[src/rtl/fetch_ctrl_pkg.sv]
// Shared definitions for the instruction-fetch controller: FSM state
// encodings, next-PC select codes and the redirect priority ordering.
package fetch_ctrl_pkg;

    typedef enum logic [1:0] {
        RST_IDLE = 2'b00,
        REQ      = 2'b01,
        WAIT     = 2'b10,
        HOLD     = 2'b11
    } fetch_state_e;

    localparam logic [1:0] PC_SRC_SEQ = 2'b00;
    localparam logic [1:0] PC_SRC_JMP = 2'b01;
    localparam logic [1:0] PC_SRC_BR  = 2'b10;

    // Numeric order is the priority order, so a plain magnitude compare
    // picks the more important redirect.
    typedef enum logic [2:0] {
        RD_NONE = 3'd0,
        RD_J    = 3'd1,
        RD_JR   = 3'd2,
        RD_BR   = 3'd3,
        RD_ERET = 3'd4,
        RD_EX   = 3'd5
    } redir_e;

    // Reduce the simultaneous request pulses to the single highest one.
    function automatic redir_e redir_encode(input logic ex, input logic eret,
                                            input logic br, input logic jr,
                                            input logic j);
        if (ex)   return RD_EX;
        if (eret) return RD_ERET;
        if (br)   return RD_BR;
        if (jr)   return RD_JR;
        if (j)    return RD_J;
        return RD_NONE;
    endfunction

endpackage

[src/rtl/fetch_ctrl_redir_arb.sv]
// Redirect arbiter: keeps the highest-priority redirect seen since the
// last PC update and presents the overall winner (pending vs. incoming).
module redir_arb
    import fetch_ctrl_pkg::*;
(
    input  logic   clk,
    input  logic   resetn,
    input  logic   ex_req_i,
    input  logic   eret_req_i,
    input  logic   br_req_i,
    input  logic   jr_req_i,
    input  logic   j_req_i,
    input  logic   apply_i,
    output redir_e win_o
);

    redir_e in_win;
    redir_e pend_q;
    redir_e pend_d;

    // Highest request arriving this cycle.
    always_comb begin
        in_win = redir_encode(ex_req_i, eret_req_i, br_req_i, jr_req_i, j_req_i);
    end

    // Winner is the more important of the retained and the incoming redirect,
    // which lets a same-cycle request bypass straight into a PC update.
    always_comb begin
        win_o = (in_win > pend_q) ? in_win : pend_q;
    end

    // Pending latch: emptied by the PC update that uses it, otherwise
    // overwritten only by an equal or higher priority request.
    always_comb begin
        pend_d = pend_q;
        if (apply_i) begin
            pend_d = RD_NONE;
        end else if ((in_win != RD_NONE) && (in_win >= pend_q)) begin
            pend_d = in_win;
        end
    end

    // Pending register.
    always_ff @(posedge clk or negedge resetn) begin
        if (!resetn) begin
            pend_q <= RD_NONE;
        end else begin
            pend_q <= pend_d;
        end
    end

endmodule

[src/rtl/fetch_ctrl.sv]
// Instruction-fetch controller: sequences SRAM request/response, holds a
// fetched instruction while downstream stalls, and steers the next PC.
module fetch_ctrl
    import fetch_ctrl_pkg::*;
(
    input  logic       clk,
    input  logic       resetn,
    input  logic       stall,
    input  logic       ex_req,
    input  logic       eret_req,
    input  logic       br_req,
    input  logic       j_req,
    input  logic       jr_req,
    input  logic       inst_addr_ok,
    input  logic       inst_data_ok,
    output logic       inst_req,
    output logic       pc_write,
    output logic [1:0] pc_src,
    output logic       j_src,
    output logic       ex_sel,
    output logic       eret_sel,
    output logic       if_valid
);

    fetch_state_e state_q;
    fetch_state_e state_d;
    logic         discard_q;
    logic         discard_d;
    redir_e       win;

    redir_arb u_redir_arb (
        .clk        (clk),
        .resetn     (resetn),
        .ex_req_i   (ex_req),
        .eret_req_i (eret_req),
        .br_req_i   (br_req),
        .jr_req_i   (jr_req),
        .j_req_i    (j_req),
        .apply_i    (pc_write),
        .win_o      (win)
    );

    // Fetch FSM next state and handshake outputs.
    always_comb begin
        state_d  = state_q;
        inst_req = 1'b0;
        pc_write = 1'b0;
        if_valid = 1'b0;
        case (state_q)
            RST_IDLE: state_d = REQ;
            REQ: begin
                inst_req = 1'b1;
                if (inst_addr_ok) state_d = WAIT;
            end
            WAIT: begin
                if (inst_data_ok) begin
                    if_valid = !discard_q;
                    if (!stall) begin
                        pc_write = 1'b1;
                        state_d  = REQ;
                    end else begin
                        state_d  = HOLD;
                    end
                end
            end
            HOLD: begin
                if_valid = !discard_q;
                if (!stall) begin
                    pc_write = 1'b1;
                    state_d  = REQ;
                end
            end
            default: state_d = RST_IDLE;
        endcase
    end

    // Discard flag: an exception/return while a fetch is outstanding kills
    // that instruction; the PC update that follows starts clean.
    always_comb begin
        discard_d = discard_q;
        if (pc_write) begin
            discard_d = 1'b0;
        end else if ((ex_req || eret_req) && ((state_q == WAIT) || (state_q == HOLD))) begin
            discard_d = 1'b1;
        end
    end

    // Next-PC selects, only meaningful while the PC is being written.
    always_comb begin
        pc_src   = PC_SRC_SEQ;
        j_src    = 1'b0;
        ex_sel   = 1'b0;
        eret_sel = 1'b0;
        if (pc_write) begin
            case (win)
                RD_EX:   ex_sel   = 1'b1;
                RD_ERET: eret_sel = 1'b1;
                RD_BR:   pc_src   = PC_SRC_BR;
                RD_JR: begin
                    pc_src = PC_SRC_JMP;
                    j_src  = 1'b1;
                end
                RD_J:    pc_src   = PC_SRC_JMP;
                default: pc_src   = PC_SRC_SEQ;
            endcase
        end
    end

    // State and discard registers.
    always_ff @(posedge clk or negedge resetn) begin
        if (!resetn) begin
            state_q   <= RST_IDLE;
            discard_q <= 1'b0;
        end else begin
            state_q   <= state_d;
            discard_q <= discard_d;
        end
    end

endmodule

[config.mk]
export PLATFORM = ihp-sg13g2
export DESIGN_NAME = fetch_ctrl
export DESIGN_NICKNAME = d
export VERILOG_FILES = /design/src/rtl/fetch_ctrl_pkg.sv /design/src/rtl/fetch_ctrl_redir_arb.sv /design/src/rtl/fetch_ctrl.sv
export SDC_FILE = /design/constraint.sdc
export NUM_CORES = 1
export LEC_CHECK = 0
export BUFFER_PORTS_ARGS = -buffer_cell sg13g2_buf_4
export CAP_MARGIN = 40
export CELL_PAD_IN_SITES_DETAIL_PLACEMENT = 0
export CELL_PAD_IN_SITES_GLOBAL_PLACEMENT = 1
export CORE_AREA = 20 20 83 86
export DETAILED_ROUTE_END_ITERATION = 10
export DIE_AREA = 0 0 103 106
export GPL_TIMING_DRIVEN = 0
export MAX_ROUTING_LAYER = Metal4
export PLACE_DENSITY_LB_ADDON = 0.3
export SLEW_MARGIN = 20
export SYNTH_ARGS = -nofsm -noshare
export SYNTH_HDL_FRONTEND = slang
export SYNTH_SLANG_ARGS = --single-unit
[constraint.sdc]
create_clock -name clk -period 1.3 [get_ports clk]
set_clock_uncertainty 0.15 [all_clocks]
set_input_delay 0.26 -clock clk [delete_from_list [all_inputs] [get_ports clk]]
set_output_delay 0.26 -clock clk [all_outputs]
set_load 0.005 [all_outputs]
[ihp-sg13g2_excerpts/config.mk]
# Some lines of ihp-sg13g2/config.mk
# A value set with ?= is a default, which the design's own settings replace.
export DONT_USE_CELLS += \
sg13g2_lgcp_1 \
sg13g2_sighold \
sg13g2_slgcp_1 \
sg13g2_dfrbp_2
export CORE_MARGIN ?= 17.5
export PLACE_DENSITY ?= 0.65
export MIN_ROUTING_LAYER    ?= Metal2
export MAX_ROUTING_LAYER    ?= Metal5
[ihp-sg13g2_excerpts/tech.lef]
# Some lines of ihp-sg13g2/lef/sg13g2_tech.lef
LAYER Metal2
  TYPE ROUTING ;
  DIRECTION VERTICAL ;
  PITCH 0.48 ;
  WIDTH 0.20 ;
END Metal2
LAYER Metal3
  TYPE ROUTING ;
  DIRECTION HORIZONTAL ;
  PITCH 0.42 ;
  WIDTH 0.20 ;
END Metal3
LAYER Metal4
  TYPE ROUTING ;
  DIRECTION VERTICAL ;
  PITCH 0.48 ;
  WIDTH 0.20 ;
END Metal4
LAYER Metal5
  TYPE ROUTING ;
  DIRECTION HORIZONTAL ;
  PITCH 0.42 ;
  WIDTH 0.20 ;
END Metal5
# Some lines of ihp-sg13g2/lef/sg13g2_stdcell.lef
SITE CoreSite
  CLASS CORE ;
  SIZE 0.48 BY 3.78 ;
END CoreSite
[ihp-sg13g2_excerpts/setRC.tcl]
# Some lines of ihp-sg13g2/setRC.tcl
# Resistance in kohm and capacitance in pF, per um of wire. Final timing uses extracted values instead.
set_layer_rc -layer Metal2 -resistance 2.53519E-03 -capacitance 1.69121E-04
set_layer_rc -layer Metal3 -resistance 1.54329E-03 -capacitance 1.82832E-04
set_layer_rc -layer Metal4 -resistance 6.31424E-04 -capacitance 1.66454E-04
set_layer_rc -layer Metal5 -resistance 6.84051E-04 -capacitance 8.57431E-05
set_wire_rc -signal -resistance 2.07259E-03 -capacitance 1.73072E-04
set_wire_rc -clock -resistance 2.48603E-03 -capacitance 1.44812E-04
[ihp-sg13g2_excerpts/cells.lib]
/* An excerpt, not the whole library; the values are those that the flow read. Cells: for some kinds
   of gate, the type with the most total area after synthesis of run 1. It also covers part of the
   worst setup path after synthesis of run 1. Some of that path's arcs have their delay table, with
   only the index points near the path's slews and loads. Of an arc's conditions, only those that
   set its delay on the path are kept. Further tables are examples, with their first few index
   points only. Everything else is left out. */
/* ihp-sg13g2/lib/sg13g2_stdcell_typ_1p20V_25C.lib */
library (sg13g2_stdcell_typ_1p20V_25C) {
  delay_model : table_lookup;
  capacitive_load_unit (1,pf);
  leakage_power_unit : "1pW";
  time_unit : "1ns";
  voltage_unit : "1V";
  input_threshold_pct_fall : 50;
  input_threshold_pct_rise : 50;
  nom_temperature : 25;
  nom_voltage : 1.2;
  output_threshold_pct_fall : 50;
  output_threshold_pct_rise : 50;
  slew_lower_threshold_pct_fall : 20;
  slew_lower_threshold_pct_rise : 20;
  slew_upper_threshold_pct_fall : 80;
  slew_upper_threshold_pct_rise : 80;
  operating_conditions (sg13g2_stdcell_typ_1p20V_25C) {
    process : 1;
    temperature : 25;
    voltage : 1.2;
  }
  lu_table_template (TIMING_DELAY_7x7ds1) {
    variable_1 : input_net_transition;
    variable_2 : total_output_net_capacitance;
  }
  power_lut_template (passive_POWER_7x1ds1) {
    variable_1 : input_transition_time;
  }
  cell (sg13g2_a21oi_1) {
    area : 9.072;
    cell_leakage_power : 114.477;
    pin (Y) {
      direction : "output";
      function : "!((A1*A2)+B1)";
    }
    pin (A1) {
      direction : "input";
      capacitance : 0.00301392;
    }
    pin (A2) {
      direction : "input";
      capacitance : 0.00304949;
    }
    pin (B1) {
      direction : "input";
      capacitance : 0.00287829;
    }
  }
  cell (sg13g2_and2_1) {
    area : 9.072;
    cell_leakage_power : 137.61;
    pin (X) {
      direction : "output";
      function : "(A*B)";
    }
    pin (A) {
      direction : "input";
      capacitance : 0.00254256;
    }
    pin (B) {
      direction : "input";
      capacitance : 0.00253612;
    }
  }
  cell (sg13g2_dfrbpq_1) {
    area : 48.9888;
    cell_leakage_power : 510.516;
    pin (Q) {
      direction : "output";
      function : "IQ";
    }
    pin (CLK) {
      direction : "input";
      capacitance : 0.00276968;
      internal_power () {
        rise_power (passive_POWER_7x1ds1) {
          index_1 ("0.0186, 0.0966, 0.174");
          values ( \
            "0.0110468, 0.0106605, 0.0106869" \
          );
        }
      }
    }
    pin (D) {
      direction : "input";
      capacitance : 0.00141962;
    }
    pin (RESET_B) {
      direction : "input";
      capacitance : 0.00508666;
    }
    ff (IQ,IQN) {
      clear : "RESET_B'";
      clocked_on : "CLK";
      next_state : "D";
    }
  }
  cell (sg13g2_mux2_1) {
    area : 18.144;
    pin (X) {
      direction : "output";
      function : "(!S*A0)+(S*A1)";
      timing () {
        related_pin : "S";
        timing_sense : negative_unate;
        timing_type : combinational;
        when : "(A0 * !A1)";
        cell_rise (TIMING_DELAY_7x7ds1) {
          index_1 ("0.0966, 0.174, 0.3294");
          index_2 ("0.001, 0.0234, 0.039");
          values ( \
            "0.148863, 0.218209, 0.261906", \
            "0.169573, 0.238893, 0.282511", \
            "0.198968, 0.268352, 0.312032" \
          );
        }
      }
    }
    pin (A0) {
      direction : "input";
      capacitance : 0.00278055;
    }
    pin (A1) {
      direction : "input";
      capacitance : 0.00288461;
    }
    pin (S) {
      direction : "input";
      capacitance : 0.00505031;
    }
  }
  cell (sg13g2_nand3b_1) {
    area : 12.7008;
    pin (Y) {
      direction : "output";
      function : "!(!A_N*B*C)";
      timing () {
        related_pin : "B";
        timing_sense : negative_unate;
        timing_type : combinational;
        cell_fall (TIMING_DELAY_7x7ds1) {
          index_1 ("0.0186, 0.0966, 0.174");
          index_2 ("0.001, 0.0234");
          values ( \
            "0.0562315, 0.19242", \
            "0.0810279, 0.225939", \
            "0.0980159, 0.25704" \
          );
        }
      }
    }
    pin (A_N) {
      direction : "input";
      capacitance : 0.00222256;
    }
    pin (B) {
      direction : "input";
      capacitance : 0.00297309;
    }
    pin (C) {
      direction : "input";
      capacitance : 0.00298984;
    }
  }
  cell (sg13g2_nor2_1) {
    area : 7.2576;
    cell_leakage_power : 82.9235;
    pin (Y) {
      direction : "output";
      function : "!(A+B)";
    }
    pin (A) {
      direction : "input";
      capacitance : 0.00304068;
    }
    pin (B) {
      direction : "input";
      capacitance : 0.00291906;
    }
  }
  cell (sg13g2_nor2_2) {
    area : 10.8864;
    pin (Y) {
      direction : "output";
      function : "!(A+B)";
      timing () {
        related_pin : "A";
        timing_sense : negative_unate;
        timing_type : combinational;
        cell_rise (TIMING_DELAY_7x7ds1) {
          index_1 ("0.0186, 0.0966");
          index_2 ("0.001, 0.0234, 0.039");
          values ( \
            "0.0393946, 0.106203, 0.15156", \
            "0.0627281, 0.136898, 0.183051" \
          );
        }
      }
      timing () {
        related_pin : "B";
        timing_sense : negative_unate;
        timing_type : combinational;
        cell_fall (TIMING_DELAY_7x7ds1) {
          index_1 ("0.0186, 0.0966");
          index_2 ("0.001, 0.0234");
          values ( \
            "0.0197571, 0.0476104", \
            "0.0386333, 0.0870498" \
          );
        }
      }
    }
    pin (A) {
      direction : "input";
      capacitance : 0.00580332;
    }
    pin (B) {
      direction : "input";
      capacitance : 0.00560432;
    }
  }
  cell (sg13g2_o21ai_1) {
    area : 9.072;
    cell_leakage_power : 126.64;
    pin (Y) {
      direction : "output";
      function : "!((A1+A2)*B1)";
      timing () {
        related_pin : "A2";
        timing_sense : negative_unate;
        timing_type : combinational;
        cell_rise (TIMING_DELAY_7x7ds1) {
          index_1 ("0.0186, 0.0966, 0.174");
          index_2 ("0.001, 0.0234");
          values ( \
            "0.0584838, 0.216364", \
            "0.0878974, 0.251992", \
            "0.108542, 0.286795" \
          );
        }
      }
    }
    pin (A1) {
      direction : "input";
      capacitance : 0.00337155;
    }
    pin (A2) {
      direction : "input";
      capacitance : 0.0033406;
    }
    pin (B1) {
      direction : "input";
      capacitance : 0.00320963;
    }
  }
}
# ---- After elaboration in Yosys (flattened, before gate mapping)
# Cells that the tools add are included.
dict set report totals {
  out_inout_bits 8
  in_bits 10
  wordCells 76
  reg_bits 6
}
dict set report classes {
  reduce_logical 11
  eq_ne 11
  muxes 49
  n_lt_le_gt_ge 2
}
# operator n
set ops {}
lappend ops {{2-to-1 mux 3 bit} 13}
lappend ops {{2-to-1 mux 1 bit} 27}
lappend ops {{2-to-1 mux 2 bit} 5}
lappend ops {{one-hot mux 2 bit (4 select lines)} 1}
lappend ops {{== test 3 x 2 -> 1 bit, second input constant} 2}
lappend ops {{== test 3 bit, second input constant} 2}
lappend ops {{!= test 2 bit, second input constant} 3}
lappend ops {{== test 2 bit, second input constant} 2}
lappend ops {{one-hot mux 1 bit (2 select lines)} 2}
lappend ops {{one-hot mux 2 bit (2 select lines)} 1}
lappend ops {{nonzero test 2 bit} 2}
lappend ops {{== test 3 x 1 -> 1 bit, second input constant} 1}
lappend ops {{greater-or-equal comparator 3 bit} 1}
lappend ops {{greater-than comparator 3 bit} 1}
lappend ops {{AND reduction 3 bit} 1}
lappend ops {{nonzero test 3 bit} 1}
lappend ops {{== test 2 x 1 -> 1 bit, second input constant} 1}
lappend ops {{logical AND 1 bit} 2}
lappend ops {{logical NOT 2 bit} 1}
lappend ops {{logical OR 1 bit} 2}
lappend ops {{OR reduction 2 bit} 1}
lappend ops {{logical NOT 1 bit} 1}

# ---- Depth between registers and ports, before layout
# Gate-level depths: netlist of run 1.
dict set report logic_depth {
  depth_word 22
  depth_mapped 5
  depth_no_buf 5
}

# ---- Cells and area by module
# From an unflattened synthesis of run 1, not the netlist that was laid out.
dict set report unflattened {
  cells_unflattened 67
  hier_area_um2 865.4
}
# module area_per_inst_um2 seq_area_each_um2 cells_each n_inst
set by_module_without_submodules {}
lappend by_module_without_submodules {redir_arb 529.8 147.0 44 1}
lappend by_module_without_submodules {fetch_ctrl 335.6 147.0 23 1}

# ---- Worst setup path after synthesis of run 1
# Ideal clock, no wire load.
dict set report synth_path {
  path_kind {input-to-output}
  from {input port ex_req}
  to {output port pc_src[0]}
  slack_ns 0.076
  required_time_ns 0.890
  t_arrival_ns 0.814
  n_path_buf 0
  path_stages 5
  path_cell_list {nor2_2 nor2_2 o21ai_1 nand3b_1 mux2_1}
}
dict set report synth_via {
  elab_chain_cells 8
  word_cells_on_any_way 10
  cone_classes {order compare (1); eq/ne (3); mux (5); reduce/logical (1)}
}
# element line_no
set synth_lines {}
lappend synth_lines {{start: declaration} fetch_ctrl.sv:9} ;# input logic ex_req,
lappend synth_lines {{2-to-1 mux 1 bit (*)} fetch_ctrl_pkg.sv:31} ;# if (ex) return RD_EX;
lappend synth_lines {{2-to-1 mux 3 bit (*)} fetch_ctrl_pkg.sv:32} ;# if (eret) return RD_ERET;
lappend synth_lines {{greater-than comparator 3 bit} fetch_ctrl_redir_arb.sv:29} ;# win_o = (in_win > pend_q) ? in_win : pend_q;
lappend synth_lines {{2-to-1 mux 3 bit (*)} fetch_ctrl_redir_arb.sv:29}
lappend synth_lines {{== test 3 x 2 -> 1 bit or == test 3 x 1 -> 1 bit (tied branches)} fetch_ctrl.sv:95} ;# case (win)
lappend synth_lines {{OR reduction 2 bit (no source line)} --}
lappend synth_lines {{one-hot mux 2 bit (2 select lines) (*)} fetch_ctrl.sv:95}
lappend synth_lines {{2-to-1 mux 2 bit (*)} fetch_ctrl.sv:94} ;# if (pc_write) begin
lappend synth_lines {{end: declaration} fetch_ctrl.sv:18} ;# output logic [1:0] pc_src,
# Every way passes the cells marked *; elsewhere a longest branch is shown, timed or not.

# ---- Worst setup path in the final report of run 1
dict set report layout_path {
  from {input port br_req}
  to {output port pc_src[0]}
}
dict set report layout_via {
  elab_chain_cells 14
  word_cells_on_any_way 19
  cone_classes {order compare (1); eq/ne (3); mux (14); reduce/logical (1)}
}
# element line_no
set layout_lines {}
lappend layout_lines {{start: declaration} fetch_ctrl.sv:11} ;# input logic br_req,
lappend layout_lines {{2-to-1 mux 3 bit} fetch_ctrl_pkg.sv:33} ;# if (br) return RD_BR;
lappend layout_lines {{2-to-1 mux 3 bit} fetch_ctrl_pkg.sv:34} ;# if (jr) return RD_JR;
lappend layout_lines {{2-to-1 mux 3 bit} fetch_ctrl_pkg.sv:35} ;# if (j) return RD_J;
lappend layout_lines {{2-to-1 mux 3 bit} fetch_ctrl_pkg.sv:36} ;# return RD_NONE;
lappend layout_lines {{2-to-1 mux 3 bit} fetch_ctrl_pkg.sv:35}
lappend layout_lines {{2-to-1 mux 3 bit (*)} fetch_ctrl_pkg.sv:34}
lappend layout_lines {{2-to-1 mux 3 bit (*)} fetch_ctrl_pkg.sv:33}
lappend layout_lines {{2-to-1 mux 3 bit (*)} fetch_ctrl_pkg.sv:32}
lappend layout_lines {{greater-than comparator 3 bit} fetch_ctrl_redir_arb.sv:29}
lappend layout_lines {{2-to-1 mux 3 bit (*)} fetch_ctrl_redir_arb.sv:29}
lappend layout_lines {{== test 3 x 2 -> 1 bit or == test 3 x 1 -> 1 bit (tied branches)} fetch_ctrl.sv:95}
lappend layout_lines {{OR reduction 2 bit (no source line)} --}
lappend layout_lines {{one-hot mux 2 bit (2 select lines) (*)} fetch_ctrl.sv:95}
lappend layout_lines {{2-to-1 mux 2 bit (*)} fetch_ctrl.sv:94}
# Every way passes the cells marked *; elsewhere a longest branch is shown, timed or not. The select of a mux whose other input is x is not followed.

# ---- Cells and area after synthesis of run 1, for the excerpt's cell types
# lib_cell n area_um2
set synth_cell_usage {}
lappend synth_cell_usage {dfrbpq_1 6 293.9}
lappend synth_cell_usage {nor2_1 9 65.3}
lappend synth_cell_usage {nor2_2 4 43.5}
lappend synth_cell_usage {a21oi_1 4 36.3}
lappend synth_cell_usage {o21ai_1 4 36.3}
lappend synth_cell_usage {and2_1 3 27.2}
lappend synth_cell_usage {mux2_1 1 18.1}
lappend synth_cell_usage {nand3b_1 1 12.7}
lappend synth_cell_usage {{other types (8)} 17 148.8}
lappend synth_cell_usage {total 49 682.2}

# ---- Slew, load and delay along the worst setup path after synthesis of run 1
# Ideal clock, no wire load.
dict set report synth_path_start {
  path_kind {input-to-output}
  input_arrival_ns 0.2600
}
# lib_cell pins edge_in_out in_slew_ns fanout output_load_pF arc_delay_ns
set synth_path_arcs {}
lappend synth_path_arcs {nor2_2 {A to Y} {fall to rise} 0.0000 3 0.0124 0.0669}
lappend synth_path_arcs {nor2_2 {B to Y} {rise to fall} 0.0666 2 0.0062 0.0408}
lappend synth_path_arcs {o21ai_1 {A2 to Y} {fall to rise} 0.0354 1 0.0031 0.0796}
lappend synth_path_arcs {nand3b_1 {B to Y} {rise to fall} 0.0696 6 0.0186 0.1841}
lappend synth_path_arcs {mux2_1 {S to X} {fall to rise} 0.1785 1 0.0050 0.1828}
dict set report synth_capture {
  t_arrival_ns 0.8142
  required_time_ns 0.8900
  slack_ns 0.0758
}

==> summary.md, run 1 <==
| Metric | Value |
|---|---|
| Metal4 Wirelength | `5 µm` |
| Detail-routed via count per cell | `4.988` |
| Synthesized area per cell | `13.92 µm²` |
| Final cycle utilization of the critical path | `108.9%` |
| Initial DRC Count | `25` |
| Static leakage power | `170.8 nW` |
| Sum of overflow across all layers after global routing | `0` |
| Fin. Hold Viols | `0` |
| Period minus WS final | `1.416 ns` |
| Initial Utilization | `18.08%` |
| Wire length of the first global-routing pass | `2491 µm` |
| Area growth from synthesis to final layout | `75.00%` |
| Number of antenna cells inserted | `0` |
| CP Cell Sequence | `buf_8 -> a221oi_1 -> nand2b_1 -> nand3b_1 -> buf_4 -> mux2_1 -> buf_4` |
| Unrepaired setup endpoints after global routing | `yes` |
| Crit start category | `primary input` |
| Detailed placer's ending HPWL | `1314 µm` |
| Layout net count | `93` |
| Number of setup violations in the final report | `5` |
| Buffers added on ports | `17` |
| CP most frequent cell | `buf_4` |
| Placed Instances | `67` |
| Number of buffers added by the clock tree synthesis step | `3` |
| Number of antenna violations at the first check in global routing | `0` |
| TritonCTS Sinks | `6` |
| Total length of routed wires | `1670 µm` |
| PD cells | `739.5 mW/mm²` |
| Number of slew-limit violations in the final report | `0` |
| Post-route core utilization | `31.63%` |
| Ranking of synthesized cells by area | `dfrbpq_1 (43%), nor2_1 (9.6%), nor3_1 (6.6%)` |
| Cell with the most instances after synthesis | `nor2_1` |
| Fmax | `706.1 MHz` |
| Data required, critical path | `0.89 ns` |
| Sum of internal, switching and leakage power | `0.0008828 W` |
| Vias in the first global route | `402` |
| Detailed-router iteration count before antenna repair | `3` |
| Outcome | `finished with violations` |
| Worst min path class | `reg2reg` |
| Vertical die dimension | `106 µm` |
| Critical path endpoint category | `output pin` |
| Highest net fanout along the worst path | `6` |
| Wire length the detailed router placed on Metal2 | `941 µm` |
| Slew margin rel. | `92.17%` |
| Placed cell areas | `936.2 µm²` |
| Number of standard cells after synthesis | `49` |
| Post-synth top flop | `dfrbpq_1` |
| Core ar. | `0.003774 mm²` |
| WS Path Type | `in2out` |
| Area share of the largest cell type after synthesis | `43.09%` |
| Most used standard cells in the synthesized netlist | `nor2_1 (9), dfrbpq_1 (6), nor3_1 (5)` |
| Synthesized cell area | `682.2 µm²` |
| Fin Hold WS | `0.1485 ns` |
| Biggest cell delay along the critical path | `0.20 ns` |
| Violated checks | `setup timing` |
| Tot GR Track Use | `3.086%` |
| Clock tree from TritonCTS | `built` |
| Number of standard cells in the layout, taps in and fillers out | `81` |
| Number of buffers between clock root and the deepest sink | `2` |
| Largest voltage drop on the vdd net | `5.713 mV` |
| Detailed-route DRC error count | `0` |
| CP arrival | `1.01 ns` |
| Worst Slack Setup Final | `-0.1162 ns` |
| Width of the die | `103 µm` |
| Number of nets in the synthesized netlist | `59` |
| Count of unique library cells instantiated by Yosys | `16` |
| Slowest cell on crit path | `a221oi_1` |
| Maximum number of pins on one net before global-route repair | `9` |
| Max-cap violations | `0` |
| Warnings, synthesis | `1` |
| Clock latency on the worst-skew pair | `0.15 ns` |
| Worst-path clk slew | `0.04 ns` |
| Final std cell area, no fill | `0.001194 mm²` |
| Flip-flop and latch count after synthesis | `6` |
| Dominant delay contributor by cell family on the critical path | `buffers and inverters` |
| Routability congestion estimate from global placement | `0.6210` |
| Biggest area consumer among synthesized cells | `dfrbpq_1` |
| Sequential element share of the synthesized area | `43.09%` |
| TAP cells | `0` |
| Metal3 Routed Length | `723 µm` |
| Share of post-route cells with drive strength above 1 | `45.68%` |
| Boundary Pins | `18` |
| Die Footprint | `0.01092 mm²` |
| Max-fanout violation count | `0` |
| Least-Margin Pin Slew | `0.1963 ns` |
| Number of buffers and inverters on the critical path | `3` |
| DR top layer | `Metal4` |
| Count of vias placed by the detailed router | `404` |
| H-tree lvl count | `1` |
| Row cnt | `16` |
| Clk root buf | `buf_2` |
| Antenna-violating nets left | `0` |
| Per-cell routed wire length | `20.62 µm` |
-- layout by cell type (no fill, tap or decap), types with 3 or more instances in the layout --
cell / synthesis / layout
nor2_2: 4 / 6
buf_2: 0 / 3
buf_8: 0 / 4
nor3_1: 5 / 4
buf_4: 0 / 13
nor2_1: 9 / 7
a21oi_1: 4 / 4
o21ai_1: 4 / 4
and2_1: 3 / 3
dfrbpq_2: 0 / 4
buf_1: 0 / 10
-- stage by stage --
stage	setup TNS, ns	worst slack (ns)
after floorplan	0	0.07578
after global placement	-0.6730	-0.1860
after detailed placement	-0.8193	-0.2092
after CTS	-0.5608	-0.1654
after global routing	-0.6784	-0.1780
final	-0.3398	-0.1162
-- routing by layer --
layer,vias up,GRT usage (%)
Metal1,234,-
Metal2,167,5.333
Metal3,3,3.687
Metal4,0,0
Metal5,-,-
-- registers in the layout, indices dropped and copies added, names as in the netlist --
| register | count |
|---|---|
| u_redir_arb.pend_q | 3 |
| discard_q | 1 |
| state_q | 2 |
-- area by class of cell --
class,instances,area [µm²]
multi-input combinational,40,397.4
clock buffer,3,27.22
fill,256,2580
timing repair buffer,29,446.3
sequential,6,301.2
inverter,3,21.77
-- repair_timing --
action,4_1_cts,5_1_grt
resized for setup,5,17
endpoints found under the setup margin,5,5
pin swaps,1,5
setup buffers,3,8
endpoints found under the hold margin,0,0
hold buffers,0,0
-- worst register-to-register path, stage by stage, from the launching register on --
cell	delay [ns]
dfrbpq_2	0.21
o21ai_1	0.10
a21oi_1	0.08
nand3b_1	0.11
buf_4	0.10
buf_1	0.07
nor2_1	0.04
-- path summary, 6_finish.rpt --
check / slack [ns] / startpoint / end / depth (start not counted)
setup reg to reg: 0.33 / u_redir_arb.pend_q[1]$_DFFE_PN0P_ / u_redir_arb.pend_q[0]$_DFFE_PN0P_ / 6
min in group asynchronous: 0.17 / resetn / state_q[0]$_DFFE_PN0P_ / 1
setup / recovery: -0.12 / br_req / pc_src[0] / 7
hold / removal: 0.15 / discard_q$_DFFE_PN0P_ / discard_q$_DFFE_PN0P_ / 2
hold reg to reg: 0.15 / discard_q$_DFFE_PN0P_ / discard_q$_DFFE_PN0P_ / 2
max in group asynchronous: 0.81 / resetn / discard_q$_DFFE_PN0P_ / 1
-- where the power goes --
| part | switching [W] | internal [W] |
|---|---|---|
| registers | 0.0000417 | 0.000369 |
| logic | 0.000152 | 0.000233 |
| clock network | 0.0000416 | 0.0000453 |
-- kinds of logic (layout without fill, tap and decap cells) --
kind of cell / count (synthesis) / after routing / synth area share (%)
DFF: 6 / 6 / 43.09
buffers and inverters: 3 / 35 / 2.394
and+or+nand+nor: 30 / 30 / 39.10
muxes: 1 / 1 / 2.660
AOI/OAI and AO/OA: 9 / 9 / 12.77
Power figures use the tool's default switching activity.
==> run 2, diff against run 1 <==
--- a/config.mk
+++ b/config.mk
@@ -18,4 +18,5 @@
 export SLEW_MARGIN = 20
 export SYNTH_ARGS = -nofsm -noshare
 export SYNTH_HDL_FRONTEND = slang
+export SYNTH_HIERARCHICAL = 1
 export SYNTH_SLANG_ARGS = --single-unit
==> summary.md, run 2 <==
| Metric | Value |
|---|---|
| Biggest area consumer among synthesized cells | `dfrbpq_1` |
| Sequential element share of the synthesized area | `33.96%` |
| Sequential group share of total power | `49.5%` |
| Fin Setup TNS | `-1.089 ns` |
| Antenna-violating nets left | `0` |
| Fmax | `648.4 MHz` |
| PD cells | `727.0 mW/mm²` |
| Area growth from synthesis to final layout | `37.53%` |
| Clock latency on the worst-skew pair | `0.14 ns` |
| Width of the die | `103 µm` |
| Layout net count | `101` |
| Largest voltage drop on the vdd net | `2.588 mV` |
| Boundary Pins | `18` |
| Critical path endpoint category | `output pin` |
| WS Path Type | `in2out` |
| Number of antenna cells inserted | `0` |
| Detailed placer's ending HPWL | `1596 µm` |
| Maximum number of pins on one net before global-route repair | `9` |
| Fin. Hold Viols | `0` |
| Period minus WS final | `1.542 ns` |
| Clk root buf | `buf_2` |
| Largest registers | `u_redir_arb/pend_q: 3 flops, state_q: 2 flops, discard_q: 1 flops` |
| H-tree lvl count | `1` |
| Violated checks | `setup timing` |
| Placed cell areas | `0.001119 mm²` |
| Cell with the most instances after synthesis | `nor2_1` |
| Die Footprint | `0.01092 mm²` |
| Final cycle utilization of the critical path | `118.6%` |
| Internal power | `0.0005840 W` |
| Number of buffers between clock root and the deepest sink | `2` |
| Share of post-route cells with drive strength above 1 | `34.83%` |
| Post-synth top flop | `dfrbpq_1` |
| Highest net fanout along the worst path | `5` |
| Worst-path clk slew | `0.04 ns` |
| Unrepaired setup endpoints after global routing | `yes` |
| Sum of overflow across all layers after global routing | `0` |
| Flip-flop count of the largest register after layout | `3` |
| Wire length of the first global-routing pass | `3218 µm` |
| Sw frac | `32.49%` |
| Number of slew-limit violations in the final report | `0` |
| Max-cap violations | `0` |
| Number of buffers added by the clock tree synthesis step | `3` |
| Detail-routed via count per cell | `5.820` |
| Final std cell area, no fill | `0.001190 mm²` |
| Number of setup violations in the final report | `5` |
| TAP cells | `0` |
| Initial DRC Count | `29` |
| Total length of routed wires | `1959 µm` |
| Area share of the largest cell type after synthesis | `33.96%` |
| Slew margin rel. | `92.03%` |
| Vertical die dimension | `106 µm` |
| Clock power frac | `9.7%` |
| Static leakage power | `167.0 nW` |
| Least-Margin Pin Slew | `0.2000 ns` |
| TritonCTS Sinks | `6` |
| Most frequent standard cell in the layout excluding fill and tap cells | `buf_4` |
| Clock tree from TritonCTS | `built` |
| Synthesized cell area | `865.5 µm²` |
| Count of unique library cells instantiated by Yosys | `20` |
| Crit start category | `primary input` |
| Flip-flop and latch count after synthesis | `6` |
| Per-cell routed wire length | `22.01 µm` |
| Data required, critical path | `0.89 ns` |
| Buffers added on ports | `17` |
| Number of standard cells after synthesis | `67` |
| Ranking of synthesized cells by area | `dfrbpq_1 (34%), o21ai_1 (8.4%), nor2_1 (7.5%)` |
| Power dissipated by switching net loads | `0.0002812 W` |
| Number of antenna violations at the first check in global routing | `0` |
| Warnings, synthesis | `4` |
| Worst Slack Setup Final | `-0.2422 ns` |
| Outcome | `finished with violations` |
| Vias in the first global route | `562` |
| Combinational fraction of design power | `40.9%` |
| Worst min path class | `in2reg` |
| CTS Hold Buffers Added | `0` |
| Most used standard cells in the synthesized netlist | `nor2_1 (9), o21ai_1 (8), inv_1 (7), dfrbpq_1 (6)` |
| Number of nets in the synthesized netlist | `77` |
| Initial Utilization | `22.93%` |
| Synthesized area per cell | `12.92 µm²` |
| Max-fanout violation count | `0` |
| Commonest cells after routing, fill and taps aside | `buf_4 (17), nor2_1 (9), o21ai_1 (8), inv_1 (6)` |
| Count of vias placed by the detailed router | `518` |
| Largest register by flop count | `u_redir_arb/pend_q` |
| CP arrival | `1.13 ns` |
| Detailed-route DRC error count | `0` |
| Core ar. | `0.003774 mm²` |
| Routability congestion estimate from global placement | `0.6137` |
| Tot GR Track Use | `3.749%` |
| Placement Setup Slack | `-0.2803 ns` |
| Row cnt | `16` |
| Detailed-router iteration count before antenna repair | `3` |
run 2: changes by cell type in the layout (fill, tap and decap cells not counted), sizes merged, moves of 2 or more:
| cell | previous run | this run |
|---|---|---|
| a21o | 0 | 5 |
| nor4 | 0 | 3 |
| and4 | 0 | 2 |
| o21ai | 4 | 8 |
| and2 | 3 | 1 |
| nor2 | 13 | 11 |
| inv | 3 | 8 |
| buf | 32 | 22 |
| nand2 | 2 | 5 |
run 2: kinds of logic after synthesis:
kind of cell / count (synthesis) / synth area share [%]
muxes: 1 / 2.097
DFF: 6 / 33.96
and+or+nand+nor: 30 / 31.03
buffers and inverters: 8 / 5.661
AOI/OAI and AO/OA: 21 / 25.57
xor gates and xnor gates: 1 / 1.677
run 2: critical path, cell delays in order:
cell	delay (ns)
buf_4	0.06
nor2b_1	0.07
o21ai_1	0.14
a221oi_1	0.12
a21o_2	0.18
buf_1	0.08
nor4_2	0.09
buf_4	0.12
run 2: per-layer routing:
| metal | routed length, µm | vias to the layer above | GRT usage, % |
|---|---|---|---|
| Metal4 | 4 | 0 | 0 |
| Metal5 | 0 | - | - |
| Metal2 | 1118 | 229 | 7.448 |
| Metal3 | 836 | 4 | 3.785 |
| Metal1 | - | 285 | - |
run 2: metrics by stage:
| step | cells | util [%] | power [W] | hold slack [ns] |
|---|---|---|---|---|
| floorplan | 67 | - | 0.0006181 | 0.1164 |
| global placement | 84 | 29.66 | 0.0007598 | 0.1304 |
| detailed placement | 84 | 29.66 | 0.0007606 | 0.1310 |
| CTS | 88 | 31.30 | 0.0008632 | 0.1372 |
| global route | 89 | 31.54 | 0.0009255 | 0.1392 |
| finish | 89 | 31.54 | 0.0008653 | 0.1390 |
run 2: final cells by class:
class,count,area (µm²)
inverter,8,50.80
timing repair buffer,19,261.3
multi-input combinational,53,553.4
sequential,6,297.6
fill,263,2584
clock buffer,3,27.22
run 2: timing repair:
action                     CTS  global route
setup endpoints to repair    5             5
gates resized for setup      5             1
hold endpoints to repair     0             0
pin swaps                    3             0
setup buffers                1             1
run 2: final timing paths:
kind / startpoint / end / slack [ns] / depth (start not counted)
worst max-delay path: j_req / eret_sel / -0.24 / 8
worst min-delay path: stall / state_q[1]$_DFFE_PN0P_ / 0.14 / 3
worst max register to register: state_q[0]$_DFFE_PN0P_ / u_redir_arb/pend_q[0]$_DFFE_PN0P_ / 0.28 / 6
worst min register to register: discard_q$_DFFE_PN0P_ / discard_q$_DFFE_PN0P_ / 0.14 / 2
max in group asynchronous: resetn / u_redir_arb/pend_q[2]$_DFFE_PN0P_ / 0.81 / 1
min in group asynchronous: resetn / discard_q$_DFFE_PN0P_ / 0.17 / 1
run 2: power by group through the flow:
stage	combinational, W	clock (W)	sequential (W)
floorplan	0.000214	0	0.000405
global route	0.000395	0.0000946	0.000436
detailed placement	0.000337	0	0.000424
finish	0.000354	0.0000835	0.000428
global placement	0.000334	0	0.000426
CTS	0.000351	0.0000864	0.000426
==> run 3, diff against run 2 <==
--- a/config.mk
+++ b/config.mk
@@ -15,6 +15,7 @@
 export GPL_TIMING_DRIVEN = 0
 export MAX_ROUTING_LAYER = Metal4
 export PLACE_DENSITY_LB_ADDON = 0.3
+export RECOVER_POWER = 50
 export SLEW_MARGIN = 20
 export SYNTH_ARGS = -nofsm -noshare
 export SYNTH_HDL_FRONTEND = slang
==> summary.md, run 3 (same netlist as run 2, synthesis figures left out) <==
| Metric | Value |
|---|---|
| Outcome | `finished with violations` |
| Violated checks | `setup timing` |
| Number of slew-limit violations in the final report | `0` |
| Sum of internal, switching and leakage power | `0.0008649 W` |
| Max-cap violations | `0` |
| Core ar. | `0.003774 mm²` |
| R2R Setup Slk | `0.27 ns` |
| Share of post-route cells with drive strength above 1 | `33.71%` |
| PD cells | `731.1 mW/mm²` |
| Row cnt | `16` |
| Die Footprint | `0.01092 mm²` |
| Most frequent standard cell in the layout excluding fill and tap cells | `buf_4` |
| H-tree lvl count | `1` |
| Number of antenna cells inserted | `0` |
| Least-Margin Pin Slew | `0.2000 ns` |
| WS Path Type | `in2out` |
| TritonCTS Sinks | `6` |
| Worst hold path cell count | `3` |
| Maximum number of pins on one net before global-route repair | `9` |
| Routability congestion estimate from global placement | `0.6137` |
| Flip-flop count of the largest register after layout | `3` |
| Clock tree from TritonCTS | `built` |
| Worst Slack Setup Final | `-0.2422 ns` |
| Per-cell routed wire length | `22.07 µm` |
| Data required, critical path | `0.89 ns` |
| Antenna-violating nets left | `0` |
| Number of setup violations in the final report | `5` |
| Detailed placer's ending HPWL | `1596 µm` |
| Initial Utilization | `22.93%` |
| Total length of routed wires | `1964 µm` |
| Fin Setup TNS | `-1.089 ns` |
| Fmax | `648.4 MHz` |
| Layout net count | `101` |
| Reg2reg path depth | `6` |
| Wire length of the first global-routing pass | `3218 µm` |
| Slew margin rel. | `92.03%` |
| Crit start category | `primary input` |
| Final cycle utilization of the critical path | `118.6%` |
| Width of the die | `103 µm` |
| Buffers added on ports | `17` |
| Static leakage power | `167.6 nW` |
| Number of antenna violations at the first check in global routing | `0` |
| Detailed-router iteration count before antenna repair | `2` |
| Detailed-route DRC error count | `0` |
| Critical path origin | `j_req` |
| Tot GR Track Use | `3.749%` |
| Initial DRC Count | `29` |
| CP arrival | `1.13 ns` |
| Area growth from synthesis to final layout | `36.69%` |
| Hold path startpoint | `stall` |
| Vertical die dimension | `106 µm` |
| Reg-to-reg endpoint | `u_redir_arb/pend_q[0]$_DFFE_PN0P_` |
| Sink of the worst hold path | `state_q[1]$_DFFE_PN0P_` |
| Count of vias placed by the detailed router | `523` |
| Fin. Hold Viols | `0` |
| Period minus WS final | `1.542 ns` |
| Critical path endpoint category | `output pin` |
| CTS Hold Buffers Added | `0` |
| Final std cell area, no fill | `0.001183 mm²` |
| Largest voltage drop on the vdd net | `2.585 mV` |
| Unrepaired setup endpoints after global routing | `yes` |
| Worst-path clk slew | `0.04 ns` |
| Fill count | `262` |
| Number of buffers between clock root and the deepest sink | `2` |
| Clock latency on the worst-skew pair | `0.14 ns` |
| Placement Setup Slack | `-0.2803 ns` |
| Max-fanout violation count | `0` |
| Number of buffers added by the clock tree synthesis step | `3` |
| Clk root buf | `buf_2` |
| Commonest cells after routing, fill and taps aside | `buf_4 (16), nor2_1 (9), o21ai_1 (8), inv_1 (6)` |
| Placed cell areas | `0.001119 mm²` |
| Worst min path class | `in2reg` |
| Launch point of the worst reg-to-reg path | `state_q[0]$_DFFE_PN0P_` |
| Detail-routed via count per cell | `5.876` |
| Sum of overflow across all layers after global routing | `0` |
| TAP cells | `0` |
| Highest net fanout along the worst path | `5` |
| Largest registers | `u_redir_arb/pend_q: 3 flops, state_q: 2 flops, discard_q: 1 flops` |
| Boundary Pins | `18` |
| Largest register by flop count | `u_redir_arb/pend_q` |
| Vias in the first global route | `562` |
run 3: changes by cell type in the layout (fill, tap and decap cells not counted):
cell,before,now
buf_1,2,3
buf_4,17,16
run 3: area by class of cell:
type	instances	area (µm²)	share of cell area [%]
sequential	6	297.6	25.15
multi-input combinational	53	553.4	46.78
clock buffer	3	27.22	2.301
timing repair buffer	19	254.0	21.47
inverter	8	50.80	4.294
run 3: how the worst max path moves through the flow:
stage	end	slack, ns	cells after the start
2_1_floorplan	ex_sel	-0.0004	5
3_3_place_gp	pc_src[0]	-0.27	8
6_report	eret_sel	-0.24	8
4_1_cts	pc_src[0]	-0.25	8
3_5_place_dp	eret_sel	-0.28	7
5_1_grt	eret_sel	-0.33	8
run 3: worst max-delay path, cell delays in order:
cell      delay (ns)
buf_4           0.06
nor2b_1         0.07
o21ai_1         0.14
a221oi_1        0.12
a21o_2          0.18
buf_1           0.08
nor4_2          0.09
buf_4           0.12
run 3: timing repair:
item / 4_1_cts / 5_1_grt
gates resized for setup: 5 / 1
endpoints found under the setup margin: 5 / 5
pin swaps: 3 / 0
setup buffers: 1 / 1
run 3: per-stage QoR:
step | hold slack [ns] | utilization, % | std cells
2_1_floorplan | 0.1164 | - | 67
3_3_place_gp | 0.1304 | 29.66 | 84
3_5_place_dp | 0.1310 | 29.66 | 84
4_1_cts | 0.1372 | 31.30 | 88
5_1_grt | 0.1392 | 31.35 | 89
6_report | 0.1381 | 31.35 | 89
run 3: layer usage:
metal   up-vias  track usage (%)  wire, µm
Metal2      236            7.448      1100
Metal4        0                0         0
Metal3        2            3.785       863
Metal5        -                -         0
Metal1      285                -         -
run 3: power by group:
group	total, W	internal, W	switching, W
logic	0.000353	0.000174	0.000178
clock network	0.0000838	0.0000452	0.0000385
registers	0.000428	0.000363	0.0000650
